**src/rtl/adder4_result_accum.sv**
```systemverilog
// Sums NSAMP 5-bit adder results per batch and presents total, count and a sticky overflow flag.
// Result valid 1 cycle after the last accept; the input stalls (in_ready=0) until the batch is taken.
module adder4_result_accum #(
    parameter  int NSAMP = 8,
    parameter  int ACC_W = 8,
    localparam int CNT_W = $clog2(NSAMP + 1)
) (
    input  logic             clk,
    input  logic             rst,
    input  logic [3:0]       sum_in,
    input  logic             carry_in,
    input  logic             in_valid,
    output logic             in_ready,
    input  logic             clear,
    output logic             out_valid,
    input  logic             out_ready,
    output logic [ACC_W-1:0] acc_out,
    output logic [CNT_W-1:0] count_out,
    output logic             overflow
);

    typedef enum logic {
        ST_ACC  = 1'b0,
        ST_HOLD = 1'b1
    } state_t;

    state_t           r_state;
    state_t           w_state_nxt;
    logic [ACC_W-1:0] r_acc;
    logic [ACC_W-1:0] w_acc_nxt;
    logic [CNT_W-1:0] r_cnt;
    logic [CNT_W-1:0] w_cnt_nxt;
    logic             r_ovf;
    logic             w_ovf_nxt;
    logic [ACC_W:0]   w_val;
    logic [ACC_W:0]   w_sum;

    // One extra bit on the adder exposes the wrap out of the accumulator's MSB.
    assign w_val = {{(ACC_W - 4){1'b0}}, carry_in, sum_in};
    assign w_sum = {1'b0, r_acc} + w_val;

    always_ff @(posedge clk or posedge rst) begin
        if (rst) begin
            r_state <= ST_ACC;
            r_acc   <= '0;
            r_cnt   <= '0;
            r_ovf   <= 1'b0;
        end else begin
            r_state <= w_state_nxt;
            r_acc   <= w_acc_nxt;
            r_cnt   <= w_cnt_nxt;
            r_ovf   <= w_ovf_nxt;
        end
    end

    always_comb begin
        w_state_nxt = r_state;
        w_acc_nxt   = r_acc;
        w_cnt_nxt   = r_cnt;
        w_ovf_nxt   = r_ovf;
        in_ready    = 1'b0;
        out_valid   = 1'b0;

        case (r_state)
            ST_ACC: begin
                in_ready = 1'b1;
                if (in_valid) begin
                    w_acc_nxt = w_sum[ACC_W-1:0];
                    w_ovf_nxt = r_ovf | w_sum[ACC_W];
                    w_cnt_nxt = r_cnt + CNT_W'(1);
                    if (r_cnt == CNT_W'(NSAMP - 1)) begin
                        w_state_nxt = ST_HOLD;
                    end
                end
            end
            ST_HOLD: begin
                out_valid = 1'b1;
                if (out_ready) begin
                    w_state_nxt = ST_ACC;
                    w_acc_nxt   = '0;
                    w_cnt_nxt   = '0;
                    w_ovf_nxt   = 1'b0;
                end
            end
            default: begin
                w_state_nxt = ST_ACC;
            end
        endcase

        // Abort overrides any handshake in the same cycle, dropping a coincident sample.
        if (clear) begin
            w_state_nxt = ST_ACC;
            w_acc_nxt   = '0;
            w_cnt_nxt   = '0;
            w_ovf_nxt   = 1'b0;
        end
    end

    assign acc_out   = r_acc;
    assign count_out = r_cnt;
    assign overflow  = r_ovf;

endmodule

```
**config.mk**
```make
export PLATFORM = asap7
export DESIGN_NAME = adder4_result_accum
export DESIGN_NICKNAME = d
export VERILOG_FILES = /design/src/rtl/adder4_result_accum.sv
export SDC_FILE = /design/constraint.sdc
export NUM_CORES = 1
export LEC_CHECK = 0
export BUFFER_PORTS_ARGS = -buffer_cell BUFx2_ASAP7_75t_R
export CELL_PAD_IN_SITES_DETAIL_PLACEMENT = 1
export CELL_PAD_IN_SITES_GLOBAL_PLACEMENT = 1
export CORE_MARGIN = 2
export CORE_UTILIZATION = 40
export CORNER = TC
export CTS_BUF_LIST = BUFx8_ASAP7_75t_R BUFx16f_ASAP7_75t_R
export DETAILED_ROUTE_END_ITERATION = 10
export PLACE_DENSITY = 0.86
export REMOVE_ABC_BUFFERS = 1
export SYNTH_ARGS = -nofsm -noshare
export SYNTH_HDL_FRONTEND = slang
export SYNTH_SLANG_ARGS = --single-unit
export TNS_END_PERCENT = 30
```
**constraint.sdc**
```tcl
# times in ps, capacitances in fF
create_clock -name clk -period 331 [get_ports clk]
set_clock_uncertainty 15 [all_clocks]
set_input_delay 49.65 -clock clk [delete_from_list [all_inputs] [get_ports clk]]
set_output_delay 49.65 -clock clk [all_outputs]
set_load 10 [all_outputs]
```
# Word level (Yosys, flattened, before mapping)
# Index checks and enable logic that the tools add are counted.
# Widths: inputs -> output; s select.
[classes] add_sub_neg=2 eq_ne=3 muxes=19 n_bitwise=2 reduce_logical=1
[ops] cell="$mux 8" count=3
[ops] cell="$pmux 8 s2" count=1
[ops] cell="$mux 4" count=3
[ops] cell="$add 8x5->9" count=1
[ops] cell="$mux 1" count=9
[ops] cell="$pmux 4 s2" count=1
[ops] cell="$ne 3x3->1 const B" count=2
[ops] cell="$add 4x1->4 const B" count=1
[ops] cell="$eq 4x3->1 const B" count=1
[ops] cell="$pmux 1 s2" count=2
[ops] cell="$reduce_and 2->1" count=1
[ops] cell="$not 1->1" count=1
[ops] cell="$or 1x1->1" count=1
[word_totals] reg_bits=14 input_bits=10 output_inout_bits=15

# Depth between registers and ports, before layout
# Gate-level depths: netlist of run 1.
[logic_depth] word_depth=5 ltp_mapped=6 depth_no_buf=6

# Worst setup path after synthesis of run 1
# Ideal clock, no wire load.
[synth_timing] kind="register to register" from="register r_state" to="register r_acc[7] (netlist: acc_out[7])" setup_time_ps=8.5 arrival_ps=323.9 slack_ps=-16.4 path_stages_with_launch=7 path_buffers=0 cell_sequence="DFFASRHQNx1 INVx4 AOI21x1 NAND2x2 OA211x2 OR3x1 OA211x2"
[synth_between] elab_chain_len=3
[synth_rtl] element="start, declared" line="27" text="state_t r_state;"
[synth_rtl] element="start signal, assigned" line="49" text="r_state <= w_state_nxt;"
[synth_rtl] element="$not 1->1"
[synth_rtl] element="$pmux 8 s2 or $ne 3x3->1 (tied branches)"
[synth_rtl] element="$mux 8 or $reduce_and 2->1 (tied branches)"
[synth_rtl] element="end signal, assigned" line="50" text="r_acc <= w_acc_nxt;"
[synth_rtl] element="end, declared" line="29" text="logic [ACC_W-1:0] r_acc;"
# Parallel ways exist; a longest one is shown, timed or not.
# A chain may end at the register's enable or synchronous reset.

# Final worst setup path of run 1
# Ends and elaborated chain as after synthesis.

==> results.sh, run 1 <==
export IMPL_post_cts_hold_buffer_count=0
export IMPL_hold_violations=0
export IMPL_drt_initial_drc_count=29
export IMPL_final_layout_size_suffix_gt1_share_pct=41.2
export IMPL_postSynthAreaPerCell_um2=0.132
export IMPL_sw_frac_of_total_pct=44.3
export IMPL_clkSlewWorstSetupHoldPaths_ps=13
export IMPL_core_area_um2=34.0
export IMPL_number_of_standard_cell_rows_in_the_floorplan=21
export IMPL_r2r_cells=6
export IMPL_timing_critical_path_from_type="flip-flop"
export IMPL_area_growth_syn_to_layout_pct=28.0
export IMPL_floorplan_die_width_um=10.1
export IMPL_critical_path_startpoint="r_state"
export IMPL_arrival_time_worst_endpoint_ps=315
export IMPL_worstSetupPathType="reg2reg"
export IMPL_drt_wirelength_per_cell_um=1.81
export IMPL_mostFrequentLayoutCell="BUFx2"
export IMPL_layout_common_cells="BUFx2 (24), DFFASRHQNx1 (14), TIEHIx1 (14)"
export IMPL_share_clk_of_total_power_pct=26.3
export IMPL_globalplace_congestion=0.501
export IMPL_dpl_cell_count=191
export IMPL_fp_dieArea_um2=102
export IMPL_power_switching_uw=98.7
export IMPL_cts_repair_resize_count=0
export IMPL_fin_crit_ps=291
export IMPL_power_density_cell_area_mw_per_mm2=11700
export IMPL_fin_cells=195
export IMPL_slew_headroom_pct=62.3
export IMPL_final_area_um2=19.0
export IMPL_syn_inst=113
export IMPL_finalSetupViolations=0
export IMPL_setup_worst_path_end_class="flip-flop"
export IMPL_io_pins=25
export IMPL_totalWireLength_um=353
export IMPL_total_leakage_power_uw=0.0140
export IMPL_maximum_number_of_pins_on_one_net_before_global_route_repair=15
export IMPL_worstPathRequired_ps=355
export IMPL_fmax_mhz=3430
export IMPL_tritoncts_num_sinks=14
export IMPL_die_height_um=10.1
export IMPL_detail_route_drc_violations=0
export IMPL_fin_nets=164
export IMPL_synth_warnings=1
export IMPL_outcome="complete, no violations"
export IMPL_transition_time_at_the_pin_with_the_least_slew_margin_ps=121
export IMPL_synth_cell_type_count=30
export IMPL_dpl_cell_area_um2=18.3
export IMPL_hold_path_class="in2async"
export IMPL_power_internal_uw=124
export IMPL_vdd_drop_max_mv=2.87
export IMPL_first_global_vias=1219
export IMPL_track_usage_pct=4.43
export IMPL_unrepaired_setup_endpoints_after_global_routing="no"
export IMPL_cts_post_setup_buffers_inserted=0
export IMPL_rr_startpoint="r_state"
export IMPL_fin_worst_hold_slack_ps=18.3
export IMPL_via_count=1182
export IMPL_initial_utilization_pct=43.8
export IMPL_yosysSeqAreaShare_pct=35.7
export IMPL_drtPass1Iterations=2
export IMPL_grt_pass1_wl_um=586
export IMPL_r2r_end="acc_out[7]"
export IMPL_cts_buffers=3
export IMPL_viasPerCell=6.06
export IMPL_max_cap_viol_count=0
export IMPL_register_bit_total_from_synthesis=14
export IMPL_antenna_cells_inserted=0
export IMPL_totalPowerFinal_uw=223
export IMPL_ctsRootBufferMaster="BUFx8"
export IMPL_timing_critical_path_fanout_max=9
export IMPL_io_buffers=24
export IMPL_ant_nets=0
export IMPL_clock_tree_buffer_depth=2
export IMPL_htreeDepth=1
export IMPL_finalMaxSlewViolations=0
export IMPL_timing_reg2reg_setup_slack_ps=40
export IMPL_p_comb_share_pct=48.5
export IMPL_clkLatencyLatePin_ps=44
export IMPL_place_detailed_hpwl_um=286
export IMPL_grt_overflow_total=0
export IMPL_finalCritPeriodShare_pct=88.0
export IMPL_syn_area_um2=14.9
export IMPL_cts_tree="done"
export IMPL_share_seq_of_total_power_pct=25.1
[power groups by stage]
stage / clock network (uW) / registers (uW) / logic (uW)
2_1_floorplan: 0 / 55.6 / 88.9
3_3_place_gp: 0 / 56.4 / 107
3_5_place_dp: 0 / 56.7 / 108
4_1_cts: 59.3 / 56.1 / 109
5_1_grt: 61.5 / 56.6 / 112
6_report: 58.7 / 56.0 / 108
[final cells by class]
| type | instances | area (um^2) |
|---|---|---|
| tap | 42 | 1.22 |
| tie | 14 | 0.612 |
| multi-input combinational | 80 | 8.56 |
| sequential | 14 | 5.31 |
| inverter | 17 | 0.889 |
| timing repair buffer | 24 | 1.75 |
| clock buffer | 4 | 0.700 |
| fill | 263 | 14.9 |
[cell usage after synthesis, drive strengths merged]
cell type / number / area share, %
TIEHI: 1 / 0.29
AO22: 2 / 1.8
NAND3: 2 / 2.2
AOI21: 3 / 2.4
AND3: 3 / 1.8
INV: 17 / 6.0
AND2: 7 / 4.1
OR3: 9 / 5.3
NAND2: 9 / 5.7
AO21: 7 / 4.2
AO31: 2 / 3.1
NOR2: 5 / 2.9
AOI211: 1 / 1.2
XNOR2: 4 / 4.3
OR4: 3 / 2.1
OA211: 4 / 3.1
OR2: 4 / 2.4
BUF: 1 / 0.49
AO32: 2 / 1.6
OAI21: 2 / 1.6
DFFASRHQN: 14 / 36
OA21: 6 / 4.1
AND4: 4 / 2.8
OAI22: 1 / 0.98
[cells by family (layout without fill, tap and decap cells)]
kind of cell    count (synthesis)  count (layout)  synth area share [%]
simple gates                   46              46                  29.2
compound gates                 30              30                  24.0
buf+inv                        18              45                  6.47
flops                          14              14                  35.7
xor+xnor                        4               4                  4.31
other cells                     1              14                 0.294
[worst max path at each step]
stage | endpoint | slack [ps] | cells after the start
after floorplan | acc_out[7] | -16 | 6
after global placement | acc_out[7] | 48 | 6
after detailed placement | acc_out[7] | 40 | 6
after CTS | acc_out[7] | 40 | 6
after global routing | acc_out[7] | 29 | 6
final | acc_out[7] | 40 | 6
[critical path, stage by stage, from the launching register on]
cell	delay (ps)
DFFASRHQNx1	81
INVx4	14
AOI21x1	39
NAND2x2	26
OA211x2	47
OR3x1	29
OA211x2	35
[state kept, by name, summed over array words and instances, names as in the netlist]
| register | count |
|---|---|
| acc_out | 8 |
| r_state | 1 |
| count_out | 4 |
| overflow | 1 |
[stage by stage]
stage / setup TNS, ps / setup WS (ps) / util, %
6_report: 0 / 39.9 / 56.0
5_1_grt: 0 / 29.1 / 56.0
4_1_cts: 0 / 39.8 / 56.0
3_5_place_dp: 0 / 40.0 / 54.0
3_3_place_gp: 0 / 48.2 / 54.0
2_1_floorplan: -55.8 / -16.4 / -
[layer usage]
layer | wire length, um | up-vias | share of wire [%] | track usage [%]
M1 | - | 457 | - | -
M2 | 128 | 660 | 36 | 8.63
M4 | 29 | 16 | 8.2 | 2.09
M3 | 181 | 49 | 51 | 9.33
M7 | 0 | - | 0 | 0
M6 | 0 | 0 | 0 | 0
M5 | 13 | 0 | 3.7 | 1.53
(Power assumes the default switching activity.)
==> run 2, diff against run 1 <==
==> constraint.sdc (replaced) <==
# times in ps, capacitances in fF
create_clock -name clk -period 331 [get_ports clk]
set_clock_uncertainty 15 [all_clocks]
set_input_delay 99.3 -clock clk [delete_from_list [all_inputs] [get_ports clk]]
set_output_delay 99.3 -clock clk [all_outputs]
set_load 10 [all_outputs]
==> run 2 against run 1 <==
Net effect: fmax decreased by 7.4%; via count increased by 2.4%; first-iteration DRC count decreased by 66%; sequential cell count unchanged; sequential power about the same; final cell count unchanged; total power decreased by 4.9%; core utilization decreased by 0.26 points.
==> results.sh, run 2 (synthesis gave the netlist of run 1 again) <==
export IMPL_use_m2_pct=8.48
export IMPL_setup_worst_path_end_class="output pin"
export IMPL_io_buffers=24
export IMPL_slowest_delay_ps=79
export IMPL_wl_m4_um=31
export IMPL_maximum_number_of_pins_on_one_net_before_global_route_repair=15
export IMPL_vdd_drop_max_mv=2.48
export IMPL_grt_busiest_layer="M3"
export IMPL_htreeDepth=1
export IMPL_drt_initial_drc_count=10
export IMPL_place_detailed_hpwl_um=291
export IMPL_timing_critical_path_max_delay_family="flip-flops"
export IMPL_first_global_vias=1177
export IMPL_floorplan_die_width_um=10.1
export IMPL_fin_nets=165
export IMPL_cts_buffers=3
export IMPL_track_usage_pct=4.35
export IMPL_initial_utilization_pct=43.8
export IMPL_max_cap_viol_count=0
export IMPL_clkLatencyLatePin_ps=43
export IMPL_cts_tree="done"
export IMPL_layout_common_cells="BUFx2 (24), DFFASRHQNx1 (14), TIEHIx1 (14)"
export IMPL_grt_pass1_wl_um=569
export IMPL_core_area_um2=34.0
export IMPL_global_route_m4_usage_pct=1.89
export IMPL_post_cts_hold_buffer_count=0
export IMPL_hold_path_class="reg2reg"
export IMPL_drtPass1Iterations=2
export IMPL_number_of_standard_cell_rows_in_the_floorplan=21
export IMPL_wl_m2_um=130
export IMPL_worstSetupPathType="reg2out"
export IMPL_layout_core_utilization_pct=55.8
export IMPL_totalWireLength_um=354
export IMPL_fp_dieArea_um2=102
export IMPL_critical_path_startpoint="acc_out[5]"
export IMPL_die_height_um=10.1
export IMPL_mostFrequentLayoutCell="BUFx2"
export IMPL_grt_overflow_total=0
export IMPL_fmax_mhz=3180
export IMPL_area_growth_syn_to_layout_pct=27.4
export IMPL_critPathBufInv=2
export IMPL_outcome="complete, no violations"
export IMPL_fin_cells=195
export IMPL_detail_route_drc_violations=0
export IMPL_ctsRootBufferMaster="BUFx8"
export IMPL_power_density_cell_area_mw_per_mm2=11200
export IMPL_final_layout_size_suffix_gt1_share_pct=41.2
export IMPL_finalSetupViolations=0
export IMPL_timing_hold_worst_start="overflow"
export IMPL_transition_time_at_the_pin_with_the_least_slew_margin_ps=124
export IMPL_number_of_filler_cells_placed_in_the_layout=270
export IMPL_hold_violations=0
export IMPL_dpl_cell_count=192
export IMPL_max_reg_flops=8
export IMPL_use_m3_pct=9.36
export IMPL_timing_critical_path_fanout_max=6
export IMPL_crit_path_cell_trace="INVx1 > BUFx2"
export IMPL_arrival_time_worst_endpoint_ps=200
export IMPL_ant_nets=0
export IMPL_timing_critical_path_slowest_stage_cell="DFFASRHQNx1"
export IMPL_drt_wirelength_per_cell_um=1.82
export IMPL_tritoncts_num_sinks=14
export IMPL_worstPathRequired_ps=217
export IMPL_rr_startpoint="r_state"
export IMPL_globalplace_congestion=0.486
export IMPL_timing_critical_path_from_type="flip-flop"
export IMPL_total_leakage_power_uw=0.0139
export IMPL_viasPerCell=6.21
export IMPL_wire_length_on_m3_um=182
export IMPL_io_pins=25
export IMPL_cts_post_setup_buffers_inserted=0
export IMPL_finalCritPeriodShare_pct=95.0
export IMPL_clock_tree_buffer_depth=2
export IMPL_via_count=1210
export IMPL_clkSlewWorstSetupHoldPaths_ps=12
export IMPL_fin_crit_ps=315
export IMPL_slew_headroom_pct=61.1
export IMPL_unrepaired_setup_endpoints_after_global_routing="no"
export IMPL_cts_repair_resize_count=0
export IMPL_finalMaxSlewViolations=0
export IMPL_antenna_cells_inserted=0
==> run 2: layout make-up <==
| cell class | instances | area [um^2] | area share (%) |
|---|---|---|---|
| flip-flops and latches | 14 | 5.31 | 28.0 |
| inverters | 17 | 0.889 | 4.69 |
| clock buffers | 3 | 0.525 | 2.77 |
| repair buffers | 25 | 1.84 | 9.69 |
| tie cells | 14 | 0.612 | 3.23 |
| multi-input cells | 80 | 8.56 | 45.2 |
| well taps | 42 | 1.22 | 6.46 |
==> run 2: per-layer routing <==
layer | vias up | share of wire (%)
M4 | 16 | 8.8
M5 | 0 | 2.8
M2 | 673 | 37
M1 | 458 | -
M3 | 63 | 51
M7 | - | 0
M6 | 0 | 0
==> run 2: metrics by stage <==
stage                     power (uW)  cell area (um^2)  hold slack, ps  TNS (ps)  setup WS [ps]
after floorplan                  144              15.4            40.0     -55.8          -16.4
after global placement           163              18.4            42.1         0           13.9
after detailed placement         165              18.4            42.7         0           8.82
after CTS                        213              19.0            42.6         0           16.3
after global routing             218              19.0            43.5         0           12.4
final                            212              19.0            42.2         0           16.4
==> run 2: path summary, 6_finish.rpt <==
check	endpoint	cells past startpoint	slack, ps
max	acc_out[5]	2	16
min	overflow	1	42
max reg2reg	acc_out[7]	5	38
min reg2reg	overflow	1	42
max in group asynchronous	acc_out[5]	2	209
min in group asynchronous	count_out[3]	2	70
==> run 2: power breakdown <==
| part | internal [uW] | switching [uW] |
|---|---|---|
| Sequential | 46.2 | 9.79 |
| Clock | 30.8 | 16.6 |
| Combinational | 37.4 | 71.1 |
==> run 2: worst reg2reg max path, stage by stage (launching register included) <==
cell	delay, ps
DFFASRHQNx1	81
NAND2x1	55
NAND2x2	26
OA211x2	46
OR3x1	29
OA211x2	35
